## config.mk

```make
export PLATFORM = ihp-sg13g2
export DESIGN_NAME = serial_tx
export DESIGN_NICKNAME = d
export VERILOG_FILES = /design/src/rtl/serial_pkg.sv /design/src/rtl/serial_tx_bit_timer.sv /design/src/rtl/serial_tx.sv
export SDC_FILE = /design/constraint.sdc
export NUM_CORES = 1
export LEC_CHECK = 0
export BUFFER_PORTS_ARGS = -buffer_cell sg13g2_buf_2
export CORE_MARGIN = 25
export CORE_UTILIZATION = 25
export CTS_CLUSTER_DIAMETER = 100
export CTS_CLUSTER_SIZE = 7
export DETAILED_ROUTE_END_ITERATION = 8
export PLACE_DENSITY_LB_ADDON = 0.05
export SLEW_MARGIN = 20
export SYNTH_ARGS = -nofsm -noshare
export SYNTH_HDL_FRONTEND = slang
export SYNTH_HIERARCHICAL = 1
export SYNTH_SLANG_ARGS = --single-unit
export TNS_END_PERCENT = 50
```

## constraint.sdc

```tcl
create_clock -name CLK -period 1.4 [get_ports CLK]
set_input_delay 0.07 -clock CLK [delete_from_list [all_inputs] [get_ports CLK]]
set_output_delay 0.07 -clock CLK [all_outputs]
set_load 0.02 [all_outputs]
```

## src/rtl/serial_pkg.sv

```systemverilog
// Shared definitions for the serial link.
// Line levels and states are common to TX and RX.
package serial_pkg;

  typedef enum logic [1:0] {
    IDLE  = 2'd0,
    START = 2'd1,
    DATA  = 2'd2,
    STOP  = 2'd3
  } tx_state_t;

  localparam logic LINE_IDLE = 1'b1;
  localparam logic START_BIT = 1'b0;
  localparam logic STOP_BIT  = 1'b1;

  // Width of a counter holding 0..n-1, never below 1 bit.
  function automatic int cnt_w(input int n);
    return (n > 1) ? $clog2(n) : 1;
  endfunction

endpackage

```

## src/rtl/serial_tx_bit_timer.sv

```systemverilog
// Bit period timer: counts clocks within one line bit.
// tick marks the last cycle, tick_next foretells it.
module bit_timer #(
  parameter int CLKS_PER_BIT = 4
) (
  input  logic CLK,
  input  logic RST,
  input  logic clear,
  output logic tick,
  output logic tick_next
);
  import serial_pkg::*;

  localparam int CW = cnt_w(CLKS_PER_BIT);
  localparam int PRE_I =
    (CLKS_PER_BIT > 1) ? CLKS_PER_BIT - 2 : 0;
  localparam logic [CW-1:0] LAST = CW'(CLKS_PER_BIT - 1);
  localparam logic [CW-1:0] PRE  = CW'(PRE_I);
  localparam logic ONE_CLK = (CLKS_PER_BIT == 1);

  logic [CW-1:0] cnt_q;
  logic [CW-1:0] cnt_d;

  assign tick = (cnt_q == LAST);

  // A wrap or clear restarts at 0, which is the last
  // cycle only when a bit lasts a single clock.
  assign tick_next = (clear || tick) ? ONE_CLK
                                     : (cnt_q == PRE);

  // Next count: restart on clear or bit boundary.
  always_comb begin
    cnt_d = cnt_q + CW'(1);
    if (clear || tick) begin
      cnt_d = '0;
    end
  end

  // Count register with synchronous reset.
  always_ff @(posedge CLK) begin
    if (RST) begin
      cnt_q <= '0;
    end else begin
      cnt_q <= cnt_d;
    end
  end

endmodule

```

## src/rtl/serial_tx.sv

```systemverilog
// Framed serial transmitter: start, data LSB first, stop.
// All outputs are flops; the line idles high.
module serial_tx #(
  parameter int DATA_W       = 8,
  parameter int CLKS_PER_BIT = 4
) (
  input  logic              CLK,
  input  logic              RST,
  input  logic [DATA_W-1:0] data_in,
  input  logic              valid,
  output logic              ready,
  output logic              tx,
  output logic              busy,
  output logic              done
);
  import serial_pkg::*;

  localparam int BW = $clog2(DATA_W + 1);
  localparam logic [BW-1:0] LAST_BIT = BW'(DATA_W - 1);

  tx_state_t state_q;
  tx_state_t state_d;

  logic tx_q;
  logic tx_d;
  logic ready_q;
  logic ready_d;
  logic busy_q;
  logic busy_d;
  logic done_q;
  logic done_d;

  logic [DATA_W-1:0] shreg_q;
  logic [DATA_W-1:0] shreg_d;
  logic [BW-1:0]     bit_q;
  logic [BW-1:0]     bit_d;

  logic timer_clr;
  logic tick;
  logic tick_next;

  // Hold the timer at 0 while idle so a frame starts fresh.
  assign timer_clr = (state_q == IDLE);

  bit_timer #(
    .CLKS_PER_BIT(CLKS_PER_BIT)
  ) u_timer (
    .CLK      (CLK),
    .RST      (RST),
    .clear    (timer_clr),
    .tick     (tick),
    .tick_next(tick_next)
  );

  // Next state and next registered outputs.
  always_comb begin
    state_d = state_q;
    tx_d    = tx_q;
    ready_d = ready_q;
    busy_d  = busy_q;
    shreg_d = shreg_q;
    bit_d   = bit_q;

    unique case (state_q)
      IDLE: begin
        tx_d    = LINE_IDLE;
        ready_d = 1'b1;
        busy_d  = 1'b0;
        bit_d   = '0;
        if (valid && ready_q) begin
          state_d = START;
          shreg_d = data_in;
          tx_d    = START_BIT;
          ready_d = 1'b0;
          busy_d  = 1'b1;
        end
      end
      START: begin
        if (tick) begin
          state_d = DATA;
          tx_d    = shreg_q[0];
        end
      end
      DATA: begin
        if (tick) begin
          shreg_d = shreg_q >> 1;
          bit_d   = bit_q + BW'(1);
          if (bit_q == LAST_BIT) begin
            state_d = STOP;
            tx_d    = STOP_BIT;
          end else begin
            tx_d = shreg_d[0];
          end
        end
      end
      STOP: begin
        if (tick) begin
          state_d = IDLE;
          tx_d    = LINE_IDLE;
          ready_d = 1'b1;
          busy_d  = 1'b0;
        end
      end
      default: begin
        state_d = IDLE;
        tx_d    = LINE_IDLE;
        ready_d = 1'b1;
        busy_d  = 1'b0;
      end
    endcase

    // done is registered, so raise it one cycle ahead:
    // when the coming cycle is the last stop cycle.
    done_d = (state_d == STOP) && tick_next;
  end

  // FSM, datapath and output registers.
  always_ff @(posedge CLK) begin
    if (RST) begin
      state_q <= IDLE;
      tx_q    <= LINE_IDLE;
      ready_q <= 1'b1;
      busy_q  <= 1'b0;
      done_q  <= 1'b0;
      shreg_q <= '0;
      bit_q   <= '0;
    end else begin
      state_q <= state_d;
      tx_q    <= tx_d;
      ready_q <= ready_d;
      busy_q  <= busy_d;
      done_q  <= done_d;
      shreg_q <= shreg_d;
      bit_q   <= bit_d;
    end
  end

  assign tx    = tx_q;
  assign ready = ready_q;
  assign busy  = busy_q;
  assign done  = done_q;

endmodule
```

# Word-level counts from Yosys, hierarchy flattened
# Cells that the tools add are included.
[op_classes] eq_ne=11 muxes=22 reduce_logical=11 n_addsub=2
[op_table] cell="$mux W8" n=2
[op_table] cell="$pmux W8 S2" n=1
[op_table] cell="$eq A2 B2 Y1 const B" n=5
[op_table] cell="$mux W2" n=5
[op_table] cell="$mux W1" n=8
[op_table] cell="$pmux W2 S4" n=1
[op_table] cell="$pmux W4 S2" n=1
[op_table] cell="$ne A2 B1 Y1 const B" n=3
[op_table] cell="$reduce_and A3 Y1" n=2
[op_table] cell="$add A4 B1 Y4 const B" n=1
[op_table] cell="$eq A4 B3 Y1 const B" n=1
[op_table] cell="$mux W4" n=1
[op_table] cell="$pmux W1 S2" n=2
[op_table] cell="$pmux W1 S4" n=1
[op_table] cell="$reduce_and A2 Y1" n=2
[op_table] cell="$reduce_bool A2 Y1" n=2
[op_table] cell="$add A2 B1 Y2 const B" n=1
[op_table] cell="$eq A2 B1 Y1 const B" n=1
[op_table] cell="$logic_and A1 B1 Y1" n=2
[op_table] cell="$logic_not A2 Y1" n=1
[op_table] cell="$ne A2 B2 Y1 const B" n=1
[op_table] cell="$reduce_or A2 Y1" n=1
[op_table] cell="$logic_or A1 B1 Y1" n=1
[totals] input_bits=11 reg_bits=20 word_cells=54 output_inout_bits=4

# Logic depth before layout (Yosys ltp)
# Gate-level depths: netlist of the first run.
[depth] word_depth=6 mapped_depth=7 mapped_depth_nobuf=5

# By module
# The synthesis of the first run kept the hierarchy.
[by_module_without_submodules] mod="serial_tx" instances=1 cells_per_inst=111 seq_area_each_um2=881.8 area_per_inst_um2=1828.7
[by_module_without_submodules] mod="bit_timer" instances=1 cells_per_inst=9 seq_area_each_um2=98.0 area_per_inst_um2=168.7

# Worst setup path before layout of the first run
# No wires, ideal clock.
[synth_path] path_kind="register to register" startpoint="reg u_timer.cnt_q[0]" endpoint="reg shreg_q[7]" path_buffers=2 slack_ps=470 period_less_slack_ps=930 arrival_time_ps=806 required_time_ps=1276 path_stages_with_launch=8 setup_time_ps=124 path_cell_list="dfrbpq_1 > and2_1 > buf_8 > nand2_1 > a21o_1 > buf_4 > a22oi_1 > nor2_1"
[synth_between] elab_chain_len=3
[synth_lines] element="start, declared" line_no="serial_tx_bit_timer.sv:21" rtl="logic [CW-1:0] cnt_q;"
[synth_lines] element="start signal, assigned" line_no="serial_tx_bit_timer.sv:44" rtl="cnt_q <= cnt_d;"
[synth_lines] element="$eq A2 B2 Y1" line_no="serial_tx_bit_timer.sv:24" rtl="assign tick = (cnt_q == LAST);"
[synth_lines] element="named net tick" line_no="serial_tx.sv:39" rtl="logic tick;"
[synth_lines] element="$ne A2 B1 Y1 (no source line)"
[synth_lines] element="$reduce_and A3 Y1 (no source line)"
[synth_lines] element="end signal, assigned" line_no="serial_tx.sv:133" rtl="shreg_q <= shreg_d;"
[synth_lines] element="end, declared" line_no="serial_tx.sv:33" rtl="logic [DATA_W-1:0] shreg_q;"
# The timed path passes the listed nets, and every way through them passes these cells.
# A chain may end at the register's enable or synchronous reset.

# Worst setup path after layout of the first run
[layout_path] startpoint="reg state_q[1]" endpoint="reg tx_q (netlist: tx)"
[layout_between] elab_cells_between_ends=9 classes_between="eq/ne: 6; mux: 1; reduce/logical: 2"
[layout_rtl] element="start, declared" line_no="serial_tx.sv:21" rtl="tx_state_t state_q;"
[layout_rtl] element="start signal, assigned" line_no="serial_tx.sv:128" rtl="state_q <= state_d;"
[layout_rtl] element="$logic_not A2 Y1"
[layout_rtl] element="named net timer_clr" line_no="serial_tx.sv:38" rtl="logic timer_clr;"
[layout_rtl] element="$pmux W1 S4" line_no="serial_tx.sv:64" rtl="unique case (state_q)"
[layout_rtl] element="end signal, assigned" line_no="serial_tx.sv:129" rtl="tx_q <= tx_d;"
[layout_rtl] element="end, declared" line_no="serial_tx.sv:24" rtl="logic tx_q;"
# The timed path passes the listed nets, and every way through them passes these cells.

==> metrics.txt, run 1 <==
run status finished, final reports clean; Max-cap violations 0; Post-CTS Setup Inserts 0; Die Wd 139 um; CTS Buf Count 5; CTS HTree Levels 2; setup TNS 0 ns; Multi-input gate area between 800 and 900 um2; fin. max-slew vios 0; PD cells about 520 nW/um2; initial cell density of the core roughly a quarter; synth unique cells 27; CTS Hold Bufs 0; CTS Buffer Depth 2; flops & latches, synth 20; Critical R2R Launch state_q[1]; worst slew pin tran ~0.25 ns; placed cell count between 150 and 200; IO Count 15; r2r setup slk roughly 0.34 ns; final worst path period share about three quarters; worst-case clock skew approximately 0.0031 ns; fillers about 550; final std cells w/o fill around 160; synthesized instance count between 100 and 150; CTS resizes 0; CTS tree done; DR pass1 iterations 4; r2r worst-path depth 5; worst setup path endpoint tx; Overall Power 1.19 mW; Synth warnings 4; area delta synth->final 13.6%; Tapcells 0; largest net degree at the start of global routing 9; critical path class register to register; share of cells above drive strength 1 ~15%; Core Region 7720 um2; Register Area a little under 1000 um2; CP Data Arrival Time around 1.1 ns; Max Clk Rate 0.947 GHz; first-pass GRT wire length approximately 5600 um; crit path time final 1.06 ns; final net count 170; maximum VDD drop about 2.1 mV; row cnt 23; Hold Path Class input pin to register; WL Metal3 between 1500 and 2000 um; Setup crit end kind register; Die ar. roughly 19,000 um2; WL Metal4 ~58 um; gr ovfl total 0; drt total wl about 3500 um; syn_area_per_cell 16.6 um2; IO Port Bufs 14; wire per inst between 20 and 25 um; Area after DPL 2200 um2; Vias per Instance ~5.6; ant diodes 0; crit path from state_q[1]; RR Endpoint tx; RSZ-0062 raised after global routing false; final core utilization between 20% and 30%; Root Buffer buf_4; Routability Congestion 0.467; LEAKAGE about 340 nW; Metal2 wire length approximately 1800 um; final setup violation count 0; DPL Wire Length 2710 um; vias 878; Post-Syn Area between 1500 and 2000 um2; Crit Path Max Fanout 8; CP startpoint kind register; sequential area share after synthesis about half; max-fanout violation count 0; clk sink count 20; final hold vios 0; Tot GR Track Use about 2.7%; antenna-violating nets left 0; Starting DRT DRC Count 45; Top FF cell, synth dfrbpq_1; Final Cell Area about 2300 um2; clock latency on the worst-skew pair 0.19 ns; Slew HR about nine tenths; Clk pin slew, worst setup/hold paths 0.04 ns; initial antenna violation count 0; DRC viols 0; vias in the first global route around 920; Die Height approximately 140 um; worst endpoint required time around 1.5 ns
-- report_power, final --
| group | internal (mW) | total (mW) | switching [mW] |
|---|---|---|---|
| Combinational | 0.0452 | 0.108 | 0.0630 |
| Clock | 0.131 | 0.260 | 0.129 |
| Sequential | 0.810 | 0.823 | 0.0128 |
-- per-layer routing --
layer | track usage, % | share of wire [%] | up-vias
Metal1 | - | - | 475
Metal2 | 6.23 | 51 | 388
Metal4 | 0 | 1.6 | 0
Metal5 | 0 | 0 | -
Metal3 | 4.71 | 47 | 15
-- registers in the layout, summed over array words and instances (netlist names) --
signal / cells
done: 1
u_timer/cnt_q: 2
state_q: 2
ready: 1
busy: 1
bit_q: 4
tx: 1
shreg_q: 8
-- cells in the mapped netlist, types with 3 or more instances --
| cell | n | share of area [%] |
|---|---|---|
| nand2_1 | 7 | 2.5 |
| nor2_1 | 25 | 9.1 |
| buf_8 | 3 | 3.5 |
| buf_1 | 3 | 1.1 |
| a21o_1 | 3 | 1.9 |
| inv_1 | 4 | 1.1 |
| dfrbpq_1 | 20 | 49 |
| mux2_1 | 7 | 6.4 |
| a21oi_1 | 7 | 3.2 |
| a22oi_1 | 5 | 2.7 |
| nor3_1 | 12 | 5.5 |
-- worst min path at each step --
stage | cells after the start | start | slack [ns] | endpoint
after floorplan | 1 | RST | 0.12 | u_timer/cnt_q[0]
after global placement | 2 | RST | 0.27 | u_timer/cnt_q[1]
after detailed placement | 3 | data_in[7] | 0.27 | shreg_q[7]
after CTS | 2 | RST | 0.06 | u_timer/cnt_q[1]
after global routing | 2 | RST | 0.06 | u_timer/cnt_q[1]
final | 2 | RST | 0.07 | busy
-- placed cells by master (no fill, tap or decap) --
cell and n:
buf_2 14, nand3_1 2, a21o_1 3, xnor2_1 1
nor3_2 2, a22oi_1 5, nor2b_1 2, buf_1 8
and2_1 2, inv_1 4, nor2_1 25, nor4_2 1
tiehi 20, mux2_1 7, a21oi_2 1, or2_1 2
buf_4 5, dfrbpq_1 20, nand2_1 7, nand3b_1 2
xor2_1 1, o21ai_1 2, or3_1 1, a21oi_1 7
nor3_1 12, nand2b_2 1
-- final cells by class --
type / instances / area share [%]
Clock buffer: 5 / 3.20
Inverter: 4 / 0.959
Multi-Input combinational cell: 86 / 38.1
Sequential cell: 20 / 43.2
Tie cell: 20 / 6.39
Timing Repair Buffer: 22 / 8.15
-- critical path, cell delays in order, from the launching register on --
cell	delay, ns
dfrbpq_1	0.23
buf_1	0.16
nor2_1	0.24
nor2_1	0.10
nor3_1	0.11
a22oi_1	0.10
-- cell families after synthesis --
logic type	count (synthesis)	share of synthesized area (%)
flip-flops	20	49.1
XOR/XNOR	2	1.45
other	2	0.727
AO/OA/AOI/OAI	18	9.44
buffers and inverters	12	6.90
multiplexers	7	6.36
AND/OR/NAND/NOR	59	26.1
-- stage by stage --
step | hold slack [ns] | worst slack, ns
final | 0.0692 | 0.344
after global routing | 0.0606 | 0.215
after CTS | 0.0639 | 0.334
after detailed placement | 0.271 | 0.352
after global placement | 0.270 | 0.353
after floorplan | 0.125 | 0.470
Note: power is estimated with default switching activity, not from simulation.
==> run 2: changes to the inputs <==
ABC_AREA = 1   (was default)
clock period = 1.1 ns   (was 1.4 ns; I/O delays follow)
==> run 2 against run 1 <==
Hold slack worse by 0.024 ns. Clock skew is 0.0033 ns higher. Synthesized area is 1.0% lower. Synthesized cell count is 18% higher. Final area is 3.0% higher. Largest cell class unchanged. Wire length is 1.6% higher.
==> metrics.txt, run 2 <==
run status finished, final reports clean; hold path startpoint RST; Setup crit end kind register; top area cells in the synthesized netlist dfrbpq_1 (50%), nand2_1 (14%), a21oi_1 (6.9%); critical path class register to register; Post-synth top cells nand2_1 (39), dfrbpq_1 (20), inv_1 (16); clk sink count 20; initial antenna violation count 0; max-fanout violation count 0; Max Clk Rate 1.02 GHz; worst endpoint required time 1.17 ns; CP Data Arrival Time around 1.1 ns; maximum VDD drop between 5 and 6 mV; clock latency on the worst-skew pair 0.19 ns; most used cell, CP nor2_1; Final Cell Area between 2000 and 2500 um2; row cnt 23; Hold Path Class input pin to register; Area after DPL around 2300 um2; RSZ-0062 raised after global routing false; final hold vios 0; Slew HR between 90% and 100%; setup ws final around 0.12 ns; Max-cap violations 0; PD cells between 600 and 700 nW/um2; Post-CTS Setup Inserts 0; worst slew pin tran roughly 0.2 ns; Core Region 7680 um2; most common cell in the netlist nand2_1; dpl ws 0.110 ns; wire per inst between 15 and 20 um; most flop-heavy register shreg_q; Die Height roughly 140 um; ant diodes 0; initial cell density of the core approximately a quarter; max reg flops 8; final worst path period share between 80 and 90%; Crit Path Max Fanout 8; worst path cell trace inv_4 > nor2_1 > nand2_2 > nor2b_2 > nor2_1 > nor3_2; IO Port Bufs 14; CTS Buffer Depth 2; CTS Buf Count 5; flops & latches, synth 20; Die Wd 139 um; sequential area share after synthesis between 40% and 50%; crit path time final ~0.98 ns; Tot GR Track Use about 2.7%; Routability Congestion 0.475; DRC viols 0; crit path from state_q[1]; final net count 196; CTS Hold Bufs 0; fin. max-slew vios 0; share of cells above drive strength 1 between 20 and 25%; worst-case clock skew 0.00643 ns; Clk pin slew, worst setup/hold paths about 0.04 ns; syn_area_per_cell 13.9 um2; Die ar. ~19,000 um2; area delta synth->final 18.3%; CTS HTree Levels 2; Root Buffer buf_4; crit path max-delay cell type dfrbpq_1; first-pass GRT wire length 5780 um; CP startpoint kind register; drt total wl between 3000 and 4000 um; LEAKAGE ~340 nW; Worst path max stage delay ~0.27 ns; final setup violation count 0; CTS tree done; Synth area leader dfrbpq_1; Post-Syn Area approximately 2000 um2; Starting DRT DRC Count 35; Top FF cell, synth dfrbpq_1; Worst Hold Slack about 0.046 ns; setup TNS 0 ns; CP delay by family, top simple AND/OR/NAND/NOR gates; most frequent cells in the layout nand2_1 (39), tiehi (20), dfrbpq_1 (19); DR pass1 iterations 4; Worst Path Buf+Inv 1; vias roughly 910; Critical R2R Launch state_q[1]; gr ovfl total 0; leading cell type in the layout, fill and taps excluded nand2_1; largest registers shreg_q: 8 flops, bit_q: 4 flops; Overall Power between 1.5 and 2 mW; Tapcells 0; IO Count 15; vias in the first global route about 950; Yosys top cell area share approximately 50%; Vias per Instance approximately 5.0; largest net degree at the start of global routing 9; Synth warnings 4; synth unique cells 19; DPL Wire Length 2830 um; antenna-violating nets left 0; synthesized instance count about 140
==> run 2: cell types whose count changed after synthesis, sizes merged, moves of 7 or more <==
cell | before | now
mux2 | 7 | 0
nor2 | 25 | 13
a21oi | 8 | 15
inv | 4 | 21
nand2 | 7 | 45
==> run 2: cell type report <==
cell class,count,area [um2]
fillers,548,5340
multi-input cells,97,836
inverters,21,132
clock buffers,5,72.6
repair buffers,20,171
tie cells,20,145
flip-flops and latches,20,982
==> run 2: stage by stage <==
step,utilization [%],cells
floorplan,-,160
global placement,29.5,178
detailed placement,29.5,178
CTS,30.4,183
global route,30.5,183
finish,30.5,183
==> run 2: logic make-up (layout without fill, tap and decap cells) <==
kind of cell / count (synthesis) / after routing / synth area share [%]
AOI/OAI and AO/OA: 23 / 23 / 10.6
buffers and inverters: 23 / 46 / 7.43
DFF: 20 / 20 / 49.5
and+or+nand+nor: 74 / 74 / 31.7
other: 2 / 20 / 0.734
==> run 2: final timing paths <==
path | endpoint | slack (ns) | cells past startpoint
max reg2reg | shreg_q[0] | 0.12 | 6
min | u_timer/cnt_q[0] | 0.05 | 2
min reg2reg | bit_q[3] | 0.30 | 2
max | shreg_q[0] | 0.12 | 6
==> run 2: worst register-to-register path, stage by stage (launching register included) <==
cell	delay, ns
dfrbpq_1	0.27
inv_4	0.05
nor2_1	0.17
nand2_2	0.09
nor2b_2	0.14
nor2_1	0.10
nor3_2	0.04
==> run 2: per-layer routing <==
layer	global-route usage (%)	wire length [um]	vias up
Metal5	0	0	-
Metal4	0	19	0
Metal3	4.65	1590	4
Metal2	6.48	1980	385
Metal1	-	-	524
==> run 2: what timing repair did <==
item | CTS | global route
setup endpoints to repair | 0 | 2
gates resized for setup | 0 | 2
endpoints found under the hold margin | 0 | 0
==> run 2: where the power goes <==
part / total [mW] / internal, mW / switching (mW)
clock network: 0.335 / 0.167 / 0.168
registers: 1.06 / 1.04 / 0.0192
logic: 0.170 / 0.0631 / 0.107
total: 1.56 / 1.27 / 0.294
==> run 3: changes to the inputs <==
clock period = 1 ns   (was 1.1 ns; I/O delays follow)
==> run 3 against run 2 <==
Sequential power is 10% higher. Wire length is 2.3% lower. Sequential cell count stayed put. Highest routed layer unchanged. First-iteration DRC count is 8.6% lower. Die area stayed put. Hold slack worse by 0.0023 ns.
==> metrics.txt, run 3 (same netlist as run 2, synthesis figures left out) <==
run status finished, final reports clean; r2r setup slk a little over 0.08 ns; Tapcells 0; hold path startpoint data_in[7]; IO Port Bufs 14; RSZ-0062 raised after global routing false; Max-cap violations 0; initial cell density of the core 25.8%; CTS Buf Count 5; initial antenna violation count 0; first-pass GRT wire length a little under 6000 um; CTS tree done; Critical R2R Launch state_q[1]; Tot GR Track Use 2.75%; share of cells above drive strength 1 21.9%; worst slew pin tran 0.177 ns; critical path class register to register; Setup crit end kind register; Routability Congestion approximately 0.48; CP Data Arrival Time approximately 0.99 ns; Hold Path Stages 3; Die Wd between 100 and 150 um; Max Clk Rate between 1 and 1.5 GHz; PD cells 723 nW/um2; most frequent cells in the layout nand2_1 (39), tiehi (20), dfrbpq_1 (19); largest registers shreg_q: 8 flops, bit_q: 4 flops; wire per inst 18.7 um; setup TNS 0 ns; placed cell count between 150 and 200; drt total wl around 3500 um; WL Metal4 84 um; final setup violation count 0; IO Count 15; DR pass1 iterations 6; Hold EP shreg_q[7]; Root Buffer buf_4; Crit Path Max Fanout 8; antenna-violating nets left 0; most used cell, CP nor2_1; Die Height about 140 um; CTS Buffer Depth 2; Core Region 7680 um2; row cnt 23; LEAKAGE approximately 330 nW; worst endpoint required time approximately 1.1 ns; Slew HR approximately 93%; area delta synth->final 19.8%; RR Endpoint shreg_q[0]; Overall Power around 1.7 mW; DRC viols 0; final hold vios 0; vias between 900 and 1,000; final net count 200; clk sink count 20; Starting DRT DRC Count 32; final worst path period share between 90% and 100%; worst-case clock skew between 0.003 and 0.004 ns; DPL Wire Length ~2900 um; clock latency on the worst-skew pair between 0.15 and 0.2 ns; CTS HTree Levels 2; CP startpoint kind register; max-fanout violation count 0; gr ovfl total 0; Vias per Instance between 4 and 5; crit path time final 0.917 ns; CTS Hold Bufs 0; WL Metal3 roughly 1600 um; leading cell type in the layout, fill and taps excluded nand2_1; Metal2 wire length 1850 um; most flop-heavy register shreg_q; Clk pin slew, worst setup/hold paths approximately 0.040 ns; final std cells w/o fill 187; ant diodes 0; worst path cell trace inv_4 > nor2_1 > nand2_2 > nor2b_2 > nor2_1 > nor3_2; max reg flops 8; fin. max-slew vios 0; vias in the first global route just under 1,000; maximum VDD drop between 3 and 4 mV; crit path max-delay cell type dfrbpq_1; CP delay by family, top simple AND/OR/NAND/NOR gates; r2r worst-path depth 6; Die ar. 19,300 um2; Hold Path Class input pin to register; largest net degree at the start of global routing 9; Worst Path Buf+Inv 1; Worst path max stage delay around 0.26 ns
run 3: cell types whose count changed in the layout (fill, tap and decap cells not counted), sizes merged:
| cell | before | now |
|---|---|---|
| buf | 25 | 29 |
run 3: final cells by class:
cell class / instances / area, um2
tie: 20 / 145
clock buffer: 5 / 72.6
multi-input combinational: 97 / 836
timing repair buffer: 24 / 201
fill: 537 / 5310
inverter: 21 / 132
sequential: 20 / 982
run 3: worst max path at each step:
| stage | depth (start not counted) | slack [ns] | to | start |
|---|---|---|---|---|
| 6_report | 6 | 0.08 | shreg_q[0] | state_q[1] |
| 5_1_grt | 6 | 0.0008 | shreg_q[0] | state_q[1] |
| 4_1_cts | 7 | 0.03 | bit_q[1] | u_timer/cnt_q[1] |
| 3_5_place_dp | 5 | 0.06 | shreg_q[2] | state_q[0] |
| 3_3_place_gp | 7 | 0.03 | bit_q[1] | u_timer/cnt_q[1] |
| 2_1_floorplan | 7 | 0.14 | shreg_q[0] | state_q[1] |
run 3: worst reg2reg max path, stage delays in order, from the launching register on:
cell and delay [ns]:
dfrbpq_1 0.26, inv_4 0.05, nor2_1 0.14, nand2_2 0.09, nor2b_2 0.14, nor2_1 0.09
nor3_2 0.04
run 3: what timing repair did:
item                                   4_1_cts  5_1_grt
endpoints found under the hold margin        0        0
setup endpoints to repair                    0       13
resized for setup                            0        3
setup buffers                                0        1
run 3: per-stage QoR:
stage          util (%)  hold WS [ns]  worst slack [ns]  cell area [um2]
2_1_floorplan         -         0.102             0.140             2110
3_3_place_gp       29.7         0.240            0.0267             2280
3_5_place_dp       29.7         0.238            0.0597             2280
4_1_cts            30.7        0.0324            0.0326             2360
5_1_grt            30.9        0.0322          0.000780             2370
6_report           30.9        0.0433            0.0828             2370
run 3: power breakdown:
group	internal (mW)	switching, mW	total [mW]
registers	1.14	0.0219	1.17
clock network	0.184	0.178	0.363
logic	0.0698	0.115	0.185
run 3: routing by layer:
layer / share of wire, % / track usage, %
Metal2: 53 / 6.57
Metal5: 0 / 0
Metal4: 2.4 / 0
Metal3: 45 / 4.65
